Note: the PDK is modified. The flow below ran on IHP SG13G2 with a modified .lib file, in which the cells' delays, pin capacitances and power were randomly rescaled. The results are therefore not those of the original IHP SG13G2. The other PDK files (.lef, .gds, wire RC) are unchanged.

==> config.mk <==
export PLATFORM = ihp-sg13g2
export DESIGN_NAME = seg_scan_controller
export DESIGN_NICKNAME = d
export VERILOG_FILES = /design/src/rtl/seg_scan_controller.sv
export SDC_FILE = /design/constraint.sdc
export NUM_CORES = 1
export LEC_CHECK = 0
export ABC_AREA = 1
export ABC_CLOCK_PERIOD_IN_PS = 4600
export BUFFER_PORTS_ARGS = -buffer_cell sg13g2_buf_2
export CORE_MARGIN = 24
export CORE_UTILIZATION = 60
export CTS_CLUSTER_DIAMETER = 120
export DETAILED_ROUTE_END_ITERATION = 8
export LIB_FILES = /design/modified/sg13g2_stdcell_typ_1p20V_25C.lib
export PLACE_DENSITY = 0.86
export SLEW_MARGIN = 5
export SYNTH_ARGS = -nofsm -noshare
export SYNTH_HDL_FRONTEND = slang
export SYNTH_SLANG_ARGS = --single-unit
==> constraint.sdc <==
create_clock -name clk_in -period 4.6 [get_ports clk_in]
set_input_delay 0.23 -clock clk_in [delete_from_list [all_inputs] [get_ports clk_in]]
set_output_delay 0.23 -clock clk_in [all_outputs]
set_load 0.01 [all_outputs]
==> src/rtl/seg_scan_controller.sv <==
// Time-multiplexed 7-segment scanner: one shared decoder, per-digit dead time,
// frame-coherent input snapshot, blanking and leading-zero suppression.
module seg_scan_controller #(
  parameter int NUM_DIGITS   = 8,
  parameter int COUNT_PERIOD = 100_000,
  parameter int DEAD_CYCLES  = 1_000
) (
  input  logic                    clk_in,
  input  logic                    rst_in,
  input  logic [4*NUM_DIGITS-1:0] val_in,
  input  logic [NUM_DIGITS-1:0]   blank_in,
  input  logic [NUM_DIGITS-1:0]   dp_in,
  input  logic                    lz_en_in,
  output logic [6:0]              cat_out,
  output logic                    dp_out,
  output logic [NUM_DIGITS-1:0]   an_out,
  output logic                    frame_out
);

  localparam int CW = $clog2(COUNT_PERIOD);
  localparam int IW = (NUM_DIGITS > 1) ? $clog2(NUM_DIGITS) : 1;

  typedef enum logic {DEAD, ON} slot_t;

  slot_t                   state, state_nxt;
  logic [CW-1:0]           cnt;
  logic [IW-1:0]           idx;
  logic [4*NUM_DIGITS-1:0] shadow_val;
  logic [NUM_DIGITS-1:0]   shadow_blank;
  logic [NUM_DIGITS-1:0]   shadow_dp;
  logic                    shadow_lz;
  logic [NUM_DIGITS-1:0]   lz_blank;
  logic                    allz;
  logic                    cnt_last;
  logic                    idx_last;
  logic                    frame_start;
  logic [3:0]              nibble;
  logic [NUM_DIGITS-1:0]   an_nxt;
  logic [6:0]              cat_nxt;
  logic                    dp_nxt;

  // Active-high segment pattern, bit 0 = segment a.
  function automatic logic [6:0] bto7s(input logic [3:0] x);
    case (x)
      4'h0: bto7s = 7'h3F;
      4'h1: bto7s = 7'h06;
      4'h2: bto7s = 7'h5B;
      4'h3: bto7s = 7'h4F;
      4'h4: bto7s = 7'h66;
      4'h5: bto7s = 7'h6D;
      4'h6: bto7s = 7'h7D;
      4'h7: bto7s = 7'h07;
      4'h8: bto7s = 7'h7F;
      4'h9: bto7s = 7'h6F;
      4'hA: bto7s = 7'h77;
      4'hB: bto7s = 7'h7C;
      4'hC: bto7s = 7'h39;
      4'hD: bto7s = 7'h5E;
      4'hE: bto7s = 7'h79;
      default: bto7s = 7'h71;
    endcase
  endfunction

  assign cnt_last    = (cnt == CW'(COUNT_PERIOD - 1));
  assign idx_last    = (idx == IW'(NUM_DIGITS - 1));
  assign frame_start = (cnt == '0) && (idx == '0);
  assign nibble      = shadow_val[int'(idx)*4 +: 4];

  // Walk from the most significant digit down; digit 0 always survives.
  always_comb begin
    allz     = 1'b1;
    lz_blank = '0;
    for (int i = NUM_DIGITS - 1; i >= 0; i--) begin
      allz        = allz & (shadow_val[4*i +: 4] == 4'h0);
      lz_blank[i] = shadow_lz & allz & (i != 0);
    end
  end

  always_ff @(posedge clk_in or posedge rst_in) begin
    if (rst_in) state <= DEAD;
    else        state <= state_nxt;
  end

  always_comb begin
    state_nxt = state;
    an_nxt    = '1;
    cat_nxt   = 7'h7F;
    dp_nxt    = 1'b1;
    case (state)
      DEAD:    if (cnt == CW'(DEAD_CYCLES - 1)) state_nxt = ON;
      ON:      if (cnt_last) state_nxt = DEAD;
      default: state_nxt = DEAD;
    endcase
    if (state == ON && !shadow_blank[idx] && !lz_blank[idx]) begin
      an_nxt  = ~(NUM_DIGITS'(1) << idx);
      cat_nxt = ~bto7s(nibble);
      dp_nxt  = ~shadow_dp[idx];
    end
  end

  always_ff @(posedge clk_in or posedge rst_in) begin
    if (rst_in) begin
      cnt          <= '0;
      idx          <= '0;
      shadow_val   <= '0;
      shadow_blank <= '0;
      shadow_dp    <= '0;
      shadow_lz    <= 1'b0;
      an_out       <= '1;
      cat_out      <= 7'h7F;
      dp_out       <= 1'b1;
      frame_out    <= 1'b0;
    end else begin
      if (cnt_last) begin
        cnt <= '0;
        idx <= idx_last ? '0 : idx + 1'b1;
      end else begin
        cnt <= cnt + 1'b1;
      end
      // Shadow only reloads in the dead time of digit 0, so a frame never tears.
      if (frame_start) begin
        shadow_val   <= val_in;
        shadow_blank <= blank_in;
        shadow_dp    <= dp_in;
        shadow_lz    <= lz_en_in;
      end
      an_out    <= an_nxt;
      cat_out   <= cat_nxt;
      dp_out    <= dp_nxt;
      frame_out <= frame_start;
    end
  end

endmodule

==> ihp-sg13g2_excerpts/config.mk <==
# Some lines of ihp-sg13g2/config.mk
# A value set with ?= is a default, which the design's own settings replace.
export DONT_USE_CELLS += \
sg13g2_lgcp_1 \
sg13g2_sighold \
sg13g2_slgcp_1 \
sg13g2_dfrbp_2
export CORE_MARGIN ?= 17.5
export PLACE_DENSITY ?= 0.65
export MIN_ROUTING_LAYER    ?= Metal2
export MAX_ROUTING_LAYER    ?= Metal5
==> ihp-sg13g2_excerpts/tech.lef <==
# Some lines of ihp-sg13g2/lef/sg13g2_tech.lef
LAYER Metal2
  TYPE ROUTING ;
  DIRECTION VERTICAL ;
  PITCH 0.48 ;
  WIDTH 0.20 ;
END Metal2
LAYER Metal3
  TYPE ROUTING ;
  DIRECTION HORIZONTAL ;
  PITCH 0.42 ;
  WIDTH 0.20 ;
END Metal3
LAYER Metal4
  TYPE ROUTING ;
  DIRECTION VERTICAL ;
  PITCH 0.48 ;
  WIDTH 0.20 ;
END Metal4
LAYER Metal5
  TYPE ROUTING ;
  DIRECTION HORIZONTAL ;
  PITCH 0.42 ;
  WIDTH 0.20 ;
END Metal5
# Some lines of ihp-sg13g2/lef/sg13g2_stdcell.lef
SITE CoreSite
  CLASS CORE ;
  SIZE 0.48 BY 3.78 ;
END CoreSite
==> ihp-sg13g2_excerpts/setRC.tcl <==
# Some lines of ihp-sg13g2/setRC.tcl
# kohm/um and pF/um, for estimates until the routed wires are extracted.
set_layer_rc -layer Metal2 -resistance 2.53519E-03 -capacitance 1.69121E-04
set_layer_rc -layer Metal3 -resistance 1.54329E-03 -capacitance 1.82832E-04
set_layer_rc -layer Metal4 -resistance 6.31424E-04 -capacitance 1.66454E-04
set_layer_rc -layer Metal5 -resistance 6.84051E-04 -capacitance 8.57431E-05
set_wire_rc -signal -resistance 2.07259E-03 -capacitance 1.73072E-04
set_wire_rc -clock -resistance 2.48603E-03 -capacitance 1.44812E-04
==> ihp-sg13g2_excerpts/modified/cells.lib <==
/* modified .lib (not the original values) */
/* Excerpt of the modified library that the flow read. It holds, for a selection of cell families,
   the type with the most total area after synthesis of run 1. Some cells of the worst setup path
   after layout of run 1 are included. Delay tables are given for some arcs of that path, cut to the
   rows and columns near its slews and loads. Further tables are examples, with their first few
   index points only. Everything else is left out. */
/* /design/modified/sg13g2_stdcell_typ_1p20V_25C.lib (modified) */
library (sg13g2_stdcell_typ_1p20V_25C) {
  delay_model : table_lookup;
  capacitive_load_unit (1,pf);
  leakage_power_unit : "1pW";
  time_unit : "1ns";
  voltage_unit : "1V";
  input_threshold_pct_fall : 50;
  input_threshold_pct_rise : 50;
  nom_voltage : 1.2;
  output_threshold_pct_fall : 50;
  output_threshold_pct_rise : 50;
  slew_lower_threshold_pct_fall : 20;
  slew_lower_threshold_pct_rise : 20;
  slew_upper_threshold_pct_fall : 80;
  slew_upper_threshold_pct_rise : 80;
  power_lut_template (POWER_7x7ds1) {
    variable_1 : input_transition_time;
    variable_2 : total_output_net_capacitance;
  }
  lu_table_template (TIMING_DELAY_7x7ds1) {
    variable_1 : input_net_transition;
    variable_2 : total_output_net_capacitance;
  }
  power_lut_template (passive_POWER_7x1ds1) {
    variable_1 : input_transition_time;
  }
  cell (sg13g2_a21oi_1) {
    area : 9.072;
    cell_leakage_power : 124.78;
    pin (Y) {
      direction : "output";
      function : "!((A1*A2)+B1)";
      timing () {
        related_pin : "A1";
        timing_sense : negative_unate;
        timing_type : combinational;
        cell_rise (TIMING_DELAY_7x7ds1) {
          index_1 ("0.0186, 0.0966, 0.174");
          index_2 ("0.001, 0.0234");
          values ( \
            "0.0309607, 0.117944", \
            "0.0479475, 0.139367", \
            "0.0572462, 0.157378" \
          );
        }
      }
    }
    pin (A1) {
      direction : "input";
      capacitance : 0.00253169;
    }
    pin (A2) {
      direction : "input";
      capacitance : 0.00256157;
    }
    pin (B1) {
      direction : "input";
      capacitance : 0.00241776;
    }
  }
  cell (sg13g2_and3_1) {
    area : 12.7008;
    cell_leakage_power : 145.195;
    pin (X) {
      direction : "output";
      function : "(A*B*C)";
      timing () {
        related_pin : "A";
        timing_sense : positive_unate;
        timing_type : combinational;
        cell_rise (TIMING_DELAY_7x7ds1) {
          index_1 ("0.0186, 0.0966, 0.174");
          index_2 ("0.001, 0.0234, 0.039");
          values ( \
            "0.0647283, 0.119166, 0.150819", \
            "0.087624, 0.142429, 0.17429", \
            "0.104291, 0.160201, 0.192078" \
          );
        }
      }
    }
    pin (A) {
      direction : "input";
      capacitance : 0.00225679;
    }
    pin (B) {
      direction : "input";
      capacitance : 0.00223782;
    }
    pin (C) {
      direction : "input";
      capacitance : 0.00224501;
    }
  }
  cell (sg13g2_buf_1) {
    area : 7.2576;
    pin (X) {
      direction : "output";
      function : "A";
      timing () {
        related_pin : "A";
        timing_sense : positive_unate;
        timing_type : combinational;
        cell_fall (TIMING_DELAY_7x7ds1) {
          index_1 ("0.0186, 0.0966, 0.174, 0.3294");
          index_2 ("0.001, 0.0234, 0.039");
          values ( \
            "0.0469015, 0.096023, 0.127069", \
            "0.0760784, 0.126501, 0.157606", \
            "0.0938247, 0.145483, 0.176685", \
            "0.118125, 0.173184, 0.204301" \
          );
        }
      }
    }
    pin (A) {
      direction : "input";
      capacitance : 0.00174281;
    }
  }
  cell (sg13g2_buf_4) {
    area : 14.5152;
    cell_leakage_power : 303.619;
    pin (X) {
      direction : "output";
      function : "A";
    }
    pin (A) {
      direction : "input";
      capacitance : 0.00285066;
    }
  }
  cell (sg13g2_dfrbpq_1) {
    area : 48.9888;
    cell_leakage_power : 479.885;
    pin (Q) {
      direction : "output";
      function : "IQ";
      timing () {
        related_pin : "CLK";
        timing_sense : non_unate;
        timing_type : rising_edge;
        cell_fall (TIMING_DELAY_7x7ds1) {
          index_1 ("0.0186, 0.0966, 0.174");
          index_2 ("0.001, 0.0234, 0.039, 0.0648");
          values ( \
            "0.129599, 0.175659, 0.204734, 0.252722", \
            "0.161191, 0.207357, 0.236547, 0.284509", \
            "0.182429, 0.22857, 0.257728, 0.305675" \
          );
        }
      }
    }
    pin (CLK) {
      direction : "input";
      capacitance : 0.00227114;
      internal_power () {
        rise_power (passive_POWER_7x1ds1) {
          index_1 ("0.0186, 0.0966, 0.174");
          values ( \
            "0.00618621, 0.00596988, 0.00598466" \
          );
        }
      }
    }
    pin (D) {
      direction : "input";
      capacitance : 0.00116409;
    }
    pin (RESET_B) {
      direction : "input";
      capacitance : 0.00417106;
    }
    ff (IQ,IQN) {
      clear : "RESET_B'";
      clocked_on : "CLK";
      next_state : "D";
    }
  }
  cell (sg13g2_inv_1) {
    area : 5.4432;
    cell_leakage_power : 108.996;
    pin (Y) {
      direction : "output";
      function : "!(A)";
      internal_power () {
        related_pin : "A";
        rise_power (POWER_7x7ds1) {
          index_1 ("0.0186, 0.0966, 0.174");
          index_2 ("0.001, 0.0234");
          values ( \
            "0.00112359, 0.00144487", \
            "0.00112326, 0.00126603", \
            "0.00125904, 0.00122481" \
          );
        }
      }
    }
    pin (A) {
      direction : "input";
      capacitance : 0.00260938;
    }
  }
  cell (sg13g2_inv_2) {
    area : 7.2576;
    pin (Y) {
      direction : "output";
      function : "!(A)";
      timing () {
        related_pin : "A";
        timing_sense : negative_unate;
        timing_type : combinational;
        cell_fall (TIMING_DELAY_7x7ds1) {
          index_1 ("0.0966, 0.174, 0.3294");
          index_2 ("0.001, 0.0468, 0.078");
          values ( \
            "0.0352446, 0.120766, 0.159691", \
            "0.0442511, 0.155726, 0.20148", \
            "0.0555508, 0.207932, 0.266783" \
          );
        }
      }
    }
    pin (A) {
      direction : "input";
      capacitance : 0.00516414;
    }
  }
  cell (sg13g2_nand2_1) {
    area : 7.2576;
    cell_leakage_power : 71.4961;
    pin (Y) {
      direction : "output";
      function : "!(A*B)";
      internal_power () {
        related_pin : "B";
        rise_power (POWER_7x7ds1) {
          index_1 ("0.0186, 0.0966");
          index_2 ("0.001, 0.0234");
          values ( \
            "0.0013427, 0.00144426", \
            "0.0012377, 0.00135056" \
          );
        }
      }
    }
    pin (A) {
      direction : "input";
      capacitance : 0.00213559;
    }
    pin (B) {
      direction : "input";
      capacitance : 0.00220381;
    }
  }
  cell (sg13g2_nand3_1) {
    area : 9.072;
    pin (Y) {
      direction : "output";
      function : "!(A*B*C)";
      timing () {
        related_pin : "A";
        timing_sense : negative_unate;
        timing_type : combinational;
        cell_fall (TIMING_DELAY_7x7ds1) {
          index_1 ("0.0966, 0.174");
          index_2 ("0.001, 0.0234, 0.039");
          values ( \
            "0.0520654, 0.162811, 0.233006", \
            "0.0642249, 0.189247, 0.260831" \
          );
        }
      }
    }
    pin (A) {
      direction : "input";
      capacitance : 0.00213103;
    }
    pin (B) {
      direction : "input";
      capacitance : 0.00222702;
    }
    pin (C) {
      direction : "input";
      capacitance : 0.00220459;
    }
  }
  cell (sg13g2_nor2_1) {
    area : 7.2576;
    cell_leakage_power : 81.265;
    pin (Y) {
      direction : "output";
      function : "!(A+B)";
    }
    pin (A) {
      direction : "input";
      capacitance : 0.00301027;
    }
    pin (B) {
      direction : "input";
      capacitance : 0.00288987;
    }
  }
  cell (sg13g2_nor4_1) {
    area : 10.8864;
    pin (Y) {
      direction : "output";
      function : "!(A+B+C+D)";
      timing () {
        related_pin : "D";
        timing_sense : negative_unate;
        timing_type : combinational;
        cell_rise (TIMING_DELAY_7x7ds1) {
          index_1 ("0.0186, 0.0966");
          index_2 ("0.001, 0.0234");
          values ( \
            "0.0655798, 0.313429", \
            "0.0880812, 0.336867" \
          );
        }
      }
    }
    pin (A) {
      direction : "input";
      capacitance : 0.00295688;
    }
    pin (B) {
      direction : "input";
      capacitance : 0.00297297;
    }
    pin (C) {
      direction : "input";
      capacitance : 0.00294261;
    }
    pin (D) {
      direction : "input";
      capacitance : 0.00280426;
    }
  }
  cell (sg13g2_o21ai_1) {
    area : 9.072;
    cell_leakage_power : 211.489;
    pin (Y) {
      direction : "output";
      function : "!((A1+A2)*B1)";
      timing () {
        related_pin : "A2";
        timing_sense : negative_unate;
        timing_type : combinational;
        cell_rise (TIMING_DELAY_7x7ds1) {
          index_1 ("0.0186, 0.0966");
          index_2 ("0.001, 0.0234");
          values ( \
            "0.0497112, 0.183909", \
            "0.0747128, 0.214193" \
          );
        }
      }
    }
    pin (A1) {
      direction : "input";
      capacitance : 0.00259609;
    }
    pin (A2) {
      direction : "input";
      capacitance : 0.00257226;
    }
    pin (B1) {
      direction : "input";
      capacitance : 0.00247142;
    }
  }
  cell (sg13g2_xnor2_1) {
    area : 14.5152;
    cell_leakage_power : 198.662;
    pin (Y) {
      direction : "output";
      function : "!(A^B)";
      timing () {
        related_pin : "A";
        timing_sense : non_unate;
        timing_type : combinational;
        cell_rise (TIMING_DELAY_7x7ds1) {
          index_1 ("0.0186, 0.0966, 0.174");
          index_2 ("0.001, 0.0234");
          values ( \
            "0.0598357, 0.205057", \
            "0.0901316, 0.240441", \
            "0.108952, 0.271004" \
          );
        }
      }
    }
    pin (A) {
      direction : "input";
      capacitance : 0.00432878;
    }
    pin (B) {
      direction : "input";
      capacitance : 0.003918;
    }
  }
}
(results with the modified .lib)
After elaboration in Yosys (flattened, before gate mapping)

Memories as Yosys holds them, arrays and structs flattened.
Cells that the tools add are included.

Bits in registers: 87
Bits in latches: 0
Bits in writable memories: 0
ROM bits: 112
Input port bits: 51
Output and inout port bits: 17
Word-level logic and storage cells: 66
Memories kept: 1

Memory list:

| name             | depth | bits a word | rd ports | clocked after Yosys merged registers in | wr ports | RTL line | RTL |
|---|---|---|---|---|---|---|---|
| (name not given) | 16    | 7           | 1        | 0                                       | 0        | 44       | `case (x)` |

Add/subtract/negate cells: 2
Multipliers: 0
Divide/modulo/power cells: 0
$lt $le $gt $ge: 1
Equal/unequal tests: 3
Shift-type cells: 2
Muxes and demuxes: 15
Bitwise gates (word level): 17
Reductions and logical operators: 14

Operator list:

| cell                                                                         | number |
|---|---|
| 32-bit by 6-bit indexed part select with 4-bit output                        | 1 |
| 4-bit logical NOT                                                            | 7 |
| 17-bit by 1-bit adder with 17-bit output, second input constant              | 1 |
| 17-bit by 10-bit == test with 1-bit output, second input constant            | 1 |
| 17-bit == test, second input constant                                        | 1 |
| 17-bit logical NOT                                                           | 1 |
| 17-bit 2-to-1 mux                                                            | 1 |
| 7-bit 2-to-1 mux                                                             | 2 |
| 1-bit bitwise AND                                                            | 13 |
| 1-bit binary-select mux with 3-bit select                                    | 3 |
| 8-bit 2-to-1 mux                                                             | 1 |
| 8-bit inverter                                                               | 1 |
| 1-bit by 3-bit left shift with 8-bit output, first input constant            | 1 |
| 7-bit inverter                                                               | 1 |
| 1-bit 2-to-1 mux                                                             | 6 |
| 3-bit by 4-bit less-than comparator with 1-bit output, second input constant | 1 |
| 3-bit by 1-bit adder with 3-bit output, second input constant                | 1 |
| 3-bit == test, second input constant                                         | 1 |
| 1-bit logical AND                                                            | 3 |
| 3-bit logical NOT                                                            | 1 |
| 3-bit 2-to-1 mux                                                             | 1 |
| 1-bit logical NOT                                                            | 2 |
| 1-bit inverter                                                               | 2 |
| 1-bit one-hot mux with 2 select lines                                        | 1 |

Depth between registers and ports, before layout

Gate-level depths: netlist of run 1.

Depth in word-level cells: 15
Gate-level depth with buffers: 11
Mapped depth without buffers: 11

Worst setup path after synthesis of run 1

OpenSTA, ideal clock, no wires.

Kind: register to register
Start point: reg idx[0]
End point: reg shadow_val[13]
Library setup time: 97 ps
Arrival: 773 ps
Required time: 4,503 ps
Setup slack: 3,729 ps
Cell stages (with the launch flop): 11
Buffers on the path: 3
Clock period less this slack: 871 ps
Cell sequence: dfrbpq_1 > nor2_2 > inv_2 > nor2_2 > inv_1 > nor4_1 > nand3_1 > buf_4 > buf_8 > buf_8 > a21oi_2

Longest elaborated chain between the ends: 2

RTL lines:

| item                     | RTL line | RTL |
|---|---|---|
| start: declaration       | 27       | `logic [IW-1:0] idx;` |
| start signal: assignment | 116      | `idx <= idx_last ? '0 : idx + 1'b1;` |
| 3-bit logical NOT        | 66       | `assign frame_start = (cnt == '0) && (idx == '0);` |
| 1-bit logical AND        | 66       |  |
| end signal: assignment   | 122      | `shadow_val <= val_in;` |
| end: declaration         | 28       | `logic [4*NUM_DIGITS-1:0] shadow_val;` |

Every way passes these cells.
A chain may end at the register's enable or synchronous reset.

Final worst setup path of run 1

Start point: reg idx[0]
End point: reg shadow_dp[0]

Longest elaborated chain between the ends: 2

RTL lines:

| item                   | RTL line | RTL |
|---|---|---|
| 3-bit logical NOT      | 66       |  |
| 1-bit logical AND      | 66       |  |
| end signal: assignment | 124      | `shadow_dp <= dp_in;` |
| end: declaration       | 30       | `logic [NUM_DIGITS-1:0] shadow_dp;` |

Every way passes these cells.

Use of the excerpt's cells after synthesis of run 1

Instances and area:

| cell                          | number | area of all instances (µm²) |
|---|---|---|
| dfrbpq_1                      | 87     | 4,262.0 |
| nand2_1                       | 87     | 631.4 |
| inv_1                         | 104    | 566.1 |
| a21oi_1                       | 44     | 399.2 |
| o21ai_1                       | 35     | 317.5 |
| nor2_1                        | 39     | 283.0 |
| nand3_1                       | 18     | 163.3 |
| xnor2_1                       | 8      | 116.1 |
| buf_4                         | 7      | 101.6 |
| nor4_1                        | 8      | 87.1 |
| inv_2                         | 2      | 14.5 |
| and3_1                        | 1      | 12.7 |
| buf_1                         | 1      | 7.3 |
| types not in the excerpt (14) | 66     | 781.9 |
| total                         | 507    | 7,743.7 |

Worst setup path after layout of run 1, arc by arc

With extracted wires. A load is pins plus wire; the timer also models wire resistance, so a delay can differ from the table's value at that load.

Kind: register to register
Launch clock arrival: 0.2642 ns

Arcs:

| cell     | timing arc | transitions | wire delay to the input (ns) | input transition (ns) | load capacitance (pF) | cell delay (ns) |
|---|---|---|---|---|---|---|
| dfrbpq_1 | CLK->Q     | rise->fall  | 0.0000                       | 0.0278                | 0.0322                | 0.1957 |
| nor2_2   | A->Y       | fall->rise  | 0.0001                       | 0.0874                | 0.0322                | 0.1463 |
| inv_2    | A->Y       | rise->fall  | 0.0004                       | 0.1364                | 0.0093                | 0.0579 |
| nor2_2   | B->Y       | fall->rise  | 0.0001                       | 0.0394                | 0.0066                | 0.0503 |
| inv_1    | A->Y       | rise->fall  | 0.0000                       | 0.0436                | 0.0035                | 0.0340 |
| nor4_1   | D->Y       | fall->rise  | 0.0000                       | 0.0223                | 0.0029                | 0.0874 |
| nand3_1  | A->Y       | rise->fall  | 0.0000                       | 0.1054                | 0.0255                | 0.1752 |
| buf_1    | A->X       | fall->fall  | 0.0004                       | 0.1773                | 0.0266                | 0.1521 |
| buf_1    | A->X       | fall->fall  | 0.0007                       | 0.0800                | 0.0228                | 0.1185 |
| buf_1    | A->X       | fall->fall  | 0.0001                       | 0.0696                | 0.0212                | 0.1108 |
| buf_1    | A->X       | fall->fall  | 0.0002                       | 0.0660                | 0.0241                | 0.1158 |
| buf_1    | A->X       | fall->fall  | 0.0003                       | 0.0722                | 0.0181                | 0.1050 |
| o21ai_1  | A2->Y      | fall->rise  | 0.0001                       | 0.0576                | 0.0027                | 0.0724 |

Arrival: 1.6880 ns
Required time: 4.7605 ns
Setup slack: 3.0725 ns

(results with the modified .lib)
==> impl_metrics.env, run 1 <==
export IMPL_run_status="finished with violations"
export IMPL_violated_checks="max-fanout violations"
export IMPL_final_max_slew_violation_count=0
export IMPL_critical_path_cell_chain="nor2_2, inv_2, nor2_2, inv_1, nor4_1, nand3_1, buf_1, buf_1, buf_1, buf_1, buf_1, o21ai_1"
export IMPL_placement_rows=29
export IMPL_clk_latency_ns=0.27
export IMPL_finalNetCount=669
export IMPL_post_dp_hpwl_mm=11.1
export IMPL_cts_root_buf="sg13g2_buf_4"
export IMPL_dieArea_um2=26100
export IMPL_crit_path_start="idx[0]"
export IMPL_overflow=0
export IMPL_cellInternalPower_mw=0.834
export IMPL_crit_fanout=8
export IMPL_mappedNetlistArea_um2=7740
export IMPL_worst_slew_pin_transition_ns=0.266
export IMPL_critPathRequiredTime_ns=4.76
export IMPL_clk_pin_slew_worst_paths_ns=0.03
export IMPL_yosys_warnings=1
export IMPL_setup_violations_final=0
export IMPL_power_density_nw_per_um2=117
export IMPL_worst_ir_drop_vdd_uv=1230
export IMPL_cpMaxStageDelayCell="sg13g2_dfrbpq_1"
export IMPL_switching_power_mw=0.198
export IMPL_synthFlopType="sg13g2_dfrbpq_1"
export IMPL_post_route_drc_count=0
export IMPL_yosysSeqAreaShare_pct=55.0
export IMPL_skew_ns=0.00587
export IMPL_reg2reg_from="idx[0]"
export IMPL_floorplan_initialDensity_pct=62.4
export IMPL_p_sw_share_pct=19.1
export IMPL_hold_path_startpoint="val_in[27]"
export IMPL_ff2ff_path_depth=12
export IMPL_placer_congestion_estimate=0.533
export IMPL_stdcell_area_um2=8850
export IMPL_timing_hold_worst_path_depth=3
export IMPL_synth_nets=558
export IMPL_ant_nets=0
export IMPL_setup_tns_final_ns=0
export IMPL_finalHoldViolations=0
export IMPL_syn2layout_area_growth_pct=14.2
export IMPL_grt_use_total_pct=7.40
export IMPL_number_of_tapcells=0
export IMPL_rsz_0062_raised_after_global_routing="false"
export IMPL_fanout_violations=1
export IMPL_critPathMaxStageDelay_ns=0.20
export IMPL_syn_mean_instance_area_um2=15.3
export IMPL_vias=3658
export IMPL_worst_min_path_class="in2reg"
export IMPL_crit_cells=12
export IMPL_fmax_ghz=0.655
export IMPL_wire_length_of_the_first_global_routing_pass_mm=22.3
export IMPL_timing_critical_path_arrival_ns=1.69
export IMPL_n_antenna_cell=0
export IMPL_cts_made_buffers=17
export IMPL_synth_seq_cells=87
export IMPL_seqPwrFrac_pct=56.5
export IMPL_drt_iter0_drc=228
export IMPL_h_tree_depth=4
export IMPL_route_detailed_vias_per_inst=5.85
export IMPL_ctsResizeCount=0
export IMPL_pin_count_of_the_biggest_net_entering_global_routing=17
export IMPL_drive_above_1_share_pct=16.8
export IMPL_p_leak_nw=328
export IMPL_cts_setup_buffers=0
export IMPL_timing_max_slew_rel_slack_pct=89.4
export IMPL_clock_sinks=87
export IMPL_critPathTopFamily="buffers and inverters"
export IMPL_post_synthesis_cells=507
export IMPL_dr_pass1_iters=5
export IMPL_postRouteWirelength_mm=13.7
export IMPL_cts_hold_buf=0
export IMPL_io_buffers=67
export IMPL_coreArea_um2=12400
export IMPL_path_buf_inv=7
export IMPL_type_of_the_worst_setup_path="reg2reg"
export IMPL_timing_critical_path_mode_cell="sg13g2_buf_1"
export IMPL_worstSetupStartpointType="register"
export IMPL_wl_per_cell_um=22.0
export IMPL_antenna_found_initial=0
export IMPL_number_of_global_route_vias_before_repair=3745
export IMPL_power_share_clock_pct=38.9
export IMPL_fillers=581
export IMPL_finalPower_mw=1.03
export IMPL_layout_worst_path_cycle_share_pct=33.2
export IMPL_yosys_cell_types_count=27
export IMPL_floorplan_die_width_um=162
export IMPL_fin_crit_ns=1.53
export IMPL_postLayoutCoreUtil_pct=71.2
export IMPL_top_level_ports=68
export IMPL_crit_path_end_kind="register"
export IMPL_max_cap_violations=0
export IMPL_tritoncts_clock_tree="built"
export IMPL_place_area_um2=8400
export IMPL_clockBufferDepth=2
export IMPL_power_combinational_fraction_pct=4.7
export IMPL_dieHeight_um=162
[registers in the layout (all words and copies together), names as in the netlist]
name / cells
cat_out: 7
cnt: 17
shadow_dp: 8
an_out: 8
idx: 3
frame_out: 1
shadow_val: 32
shadow_blank: 8
dp_out: 1
state: 1
shadow_lz: 1
[tightest hold or removal path: stages]
cell and delay [ns]:
sg13g2_buf_2 0.05, sg13g2_nor2_1 0.03, sg13g2_a21oi_1 0.02
[final timing paths]
check / end / slack, ns
min: shadow_val[27] / 0.11
min in group asynchronous: shadow_dp[1] / 0.15
max: shadow_dp[0] / 3.07
max reg2reg: shadow_dp[0] / 3.07
min reg2reg: shadow_dp[6] / 0.23
max in group asynchronous: cat_out[5] / 3.52
[cell type report]
| class | instances | area [µm²] | area share, % |
|---|---|---|---|
| Clock buffer | 17 | 392 | 4.43 |
| Clock inverter | 9 | 49.0 | 0.554 |
| Sequential cell | 87 | 4260 | 48.2 |
| Inverter | 106 | 581 | 6.56 |
| Timing Repair Buffer | 111 | 927 | 10.5 |
| Multi-Input combinational cell | 295 | 2630 | 29.8 |
[per-layer routing]
metal   part of all wire, %  track usage [%]  wire length, µm  vias up
Metal5                    0                0                0        -
Metal2                   49             17.9             6730     1622
Metal1                    -                -                -     1905
Metal4                  4.9            0.156              672        0
Metal3                   46             12.1             6330      131
[metrics by stage]
step | cells | hold WS [ns] | setup slack (ns)
global placement | 599 | 0.222 | 3.20
CTS | 625 | 0.0928 | 3.11
detailed placement | 599 | 0.224 | 3.12
floorplan | 507 | 0.210 | 2.95
finish | 625 | 0.106 | 3.07
global route | 625 | 0.0783 | 2.94
[placed cells by master, fill, tap and decap left out, drive strengths merged, types with 2 or more instances in the layout]
cell type / n
xnor2: 8
nand3: 18
nand2b: 4
inv: 115
nor2: 45
dfrbpq: 87
nand4: 18
nor2b: 2
a22oi: 4
buf: 128
nor3: 6
a21oi: 54
o21ai: 35
nand2: 89
nor4: 8
[power groups by stage]
stage	clock, mW	combinational (mW)	sequential (mW)
2_1_floorplan	0	0.0239	0.585
3_3_place_gp	0	0.0452	0.587
3_5_place_dp	0	0.0477	0.587
4_1_cts	0.409	0.0479	0.582
5_1_grt	0.441	0.0548	0.584
6_report	0.401	0.0480	0.583
[cell usage after synthesis, types with 5 or more instances]
master	number	area, µm²
sg13g2_nand4_1	18	196
sg13g2_nor2_1	39	283
sg13g2_o21ai_1	35	318
sg13g2_nor3_1	5	45.4
sg13g2_a21oi_2	10	145
sg13g2_nand3_1	18	163
sg13g2_xnor2_1	8	116
sg13g2_nor4_1	8	87.1
sg13g2_buf_4	7	102
sg13g2_a21oi_1	44	399
sg13g2_dfrbpq_1	87	4260
sg13g2_nor2_2	6	65.3
sg13g2_inv_1	104	566
sg13g2_nand2_1	87	631
sg13g2_buf_2	7	63.5
[cells by family after synthesis]
logic type,share of synthesized area (%)
flip-flops,55.0
AND/OR/NAND/NOR,20.5
AO/OA/AOI/OAI,11.9
buffers and inverters,10.9
XOR/XNOR,1.69
Power figures use the tool's default switching activity.
==> run 2: changes to the inputs <==
ABC_CLOCK_PERIOD_IN_PS = 1300   (was 4600)
CORE_UTILIZATION = 51   (was 60)
PLACE_DENSITY = 0.77   (was 0.86)
clock period = 1.3 ns   (was 4.6 ns; I/O delays follow)
(results with the modified .lib)
==> impl_metrics.env, run 2 (synthesis results as in run 1) <==
export IMPL_worst_min_path_class="in2async"
export IMPL_placer_congestion_estimate=0.527
export IMPL_antenna_found_initial=0
export IMPL_dpl_worst_slack_ns=0.0926
export IMPL_tritoncts_clock_tree="built"
export IMPL_worstSetupStartpointType="register"
export IMPL_run_status="finished with violations"
export IMPL_timing_final_ws_setup_ns=0.113
export IMPL_cts_made_buffers=17
export IMPL_skew_ns=0.00574
export IMPL_clockBufferDepth=2
export IMPL_floorplan_initialDensity_pct=53.8
export IMPL_number_of_global_route_vias_before_repair=3935
export IMPL_pin_count_of_the_biggest_net_entering_global_routing=17
export IMPL_dieHeight_um=171
export IMPL_top_level_ports=68
export IMPL_postRouteWirelength_mm=15.4
export IMPL_h_tree_depth=4
export IMPL_rsz_0062_raised_after_global_routing="false"
export IMPL_crit_fanout=6
export IMPL_seqPwrFrac_pct=55.3
export IMPL_fin_crit_ns=1.19
export IMPL_worst_ir_drop_vdd_uv=9650
export IMPL_layout_cells_most_common_list="sg13g2_inv_1 (112), sg13g2_nand2_1 (87), sg13g2_dfrbpq_1 (87), sg13g2_buf_2 (69), sg13g2_dlygate4sd3_1 (49)"
export IMPL_ff2ff_path_depth=11
export IMPL_finalNetCount=722
export IMPL_fmax_ghz=0.843
export IMPL_critPathRequiredTime_ns=1.46
export IMPL_worst_slew_pin_transition_ns=0.242
export IMPL_timing_max_slew_rel_slack_pct=90.3
export IMPL_wl_metal3_mm=6.94
export IMPL_vias=3889
export IMPL_grt_use_total_pct=7.42
export IMPL_coreArea_um2=14400
export IMPL_violated_checks="max-fanout violations"
export IMPL_dieArea_um2=29300
export IMPL_post_dp_hpwl_mm=11.7
export IMPL_placement_rows=31
export IMPL_mostFrequentLayoutCell="sg13g2_inv_1"
export IMPL_setup_tns_final_ns=0
export IMPL_crit_path_end_kind="register"
export IMPL_reg2reg_from="idx[0]"
export IMPL_multiInputGateArea_um2=2640
export IMPL_finalHoldViolations=0
export IMPL_drt_iter0_drc=226
export IMPL_type_of_the_worst_setup_path="reg2reg"
export IMPL_fanout_violations=1
export IMPL_setup_violations_final=0
export IMPL_r2r_slack_ns=0.11
export IMPL_critical_path_reg2reg_endpoint="cat_out[2]"
export IMPL_ant_nets=0
export IMPL_wl_per_cell_um=22.8
export IMPL_io_buffers=67
export IMPL_wire_length_of_the_first_global_routing_pass_mm=24.7
export IMPL_metal4RoutedLength_um=462
export IMPL_cellInternalPower_mw=3.02
export IMPL_layout_worst_path_cycle_share_pct=91.3
export IMPL_final_max_slew_violation_count=0
export IMPL_cts_root_buf="sg13g2_buf_4"
export IMPL_switching_power_mw=0.707
export IMPL_number_of_tapcells=0
export IMPL_postLayoutCoreUtil_pct=67.3
export IMPL_floorplan_die_width_um=171
export IMPL_overflow=0
export IMPL_metal2_length_mm=8.03
export IMPL_clk_pin_slew_worst_paths_ns=0.03
export IMPL_syn2layout_area_growth_pct=25.0
export IMPL_clock_sinks=87
export IMPL_drive_above_1_share_pct=16.1
export IMPL_dr_pass1_iters=4
export IMPL_top_register="shadow_val"
export IMPL_timing_critical_path_arrival_ns=1.35
export IMPL_power_share_clock_pct=37.9
export IMPL_timing_hold_ws_ns=0.0374
export IMPL_p_leak_nw=433
export IMPL_n_antenna_cell=0
export IMPL_max_cap_violations=0
export IMPL_power_combinational_fraction_pct=6.8
export IMPL_power_density_nw_per_um2=385
export IMPL_route_detailed_vias_per_inst=5.74
export IMPL_max_ffs_per_register=32
export IMPL_p_sw_share_pct=19.0
export IMPL_post_route_drc_count=0
export IMPL_clk_latency_ns=0.26
export IMPL_worst_setup_path_end="cat_out[2]"
export IMPL_crit_path_start="idx[0]"
export IMPL_seqCellArea_um2=4260
export IMPL_fillers=680
export IMPL_top_registers="shadow_val: 32 flops, cnt: 17 flops"
run 2: cell count changes in the layout (fill, tap and decap cells not counted), sizes merged:
cell,delta
dlygate4sd3,+49
buf,+4
run 2: through the flow:
stage	power, mW	instance area [µm²]	instances
after global placement	2.24	8420	601
after floorplan	2.15	7750	507
final	3.73	9680	678
after CTS	3.75	9670	676
after detailed placement	2.25	8420	601
after global routing	3.89	9680	678
run 2: area by class of cell:
class,count,area share [%]
clock inverters,9,0.506
clock buffers,17,4.05
flip-flops and latches,87,44.0
inverters,106,6.01
multi-input cells,295,27.2
repair buffers,164,18.2
run 2: power groups by stage:
stage          Clock, mW  Sequential, mW  Combinational [mW]
2_1_floorplan          0            2.07              0.0844
3_3_place_gp           0            2.08               0.162
3_5_place_dp           0            2.08               0.169
4_1_cts             1.44            2.06               0.249
5_1_grt             1.54            2.07               0.283
6_report            1.41            2.06               0.255
run 2: how the worst min path moves through the flow:
stage | start | to | slack, ns
after global routing | rst_in | shadow_dp[2] | 0.01
after CTS | rst_in | shadow_dp[2] | 0.03
after floorplan | blank_in[4] | shadow_blank[4] | 0.15
after detailed placement | val_in[26] | shadow_val[26] | 0.21
final | rst_in | shadow_dp[2] | 0.04
after global placement | val_in[27] | shadow_val[27] | 0.21
run 2: worst max-delay path: stages, from the launching register on:
cell and delay, ns:
sg13g2_dfrbpq_1 0.21, sg13g2_nand2_1 0.10, sg13g2_inv_1 0.15, sg13g2_buf_1 0.15
sg13g2_a21oi_1 0.06, sg13g2_nand4_1 0.04, sg13g2_nand2_1 0.07, sg13g2_inv_1 0.07
sg13g2_nand2_1 0.07, sg13g2_a21oi_1 0.09, sg13g2_inv_1 0.05, sg13g2_a21oi_1 0.04
run 2: repair_timing:
action | CTS | global route
endpoints found under the hold margin | 49 | 0
gates resized for setup | 0 | 1
hold buffers | 49 | 0
setup buffers | 0 | 2
endpoints found under the setup margin | 0 | 25
run 2: layer usage:
layer	vias up	share of wire, %	GRT usage [%]
Metal5	-	0	0
Metal4	0	3.0	0
Metal3	107	45	11.8
Metal2	1766	52	18.6
Metal1	2016	-	-
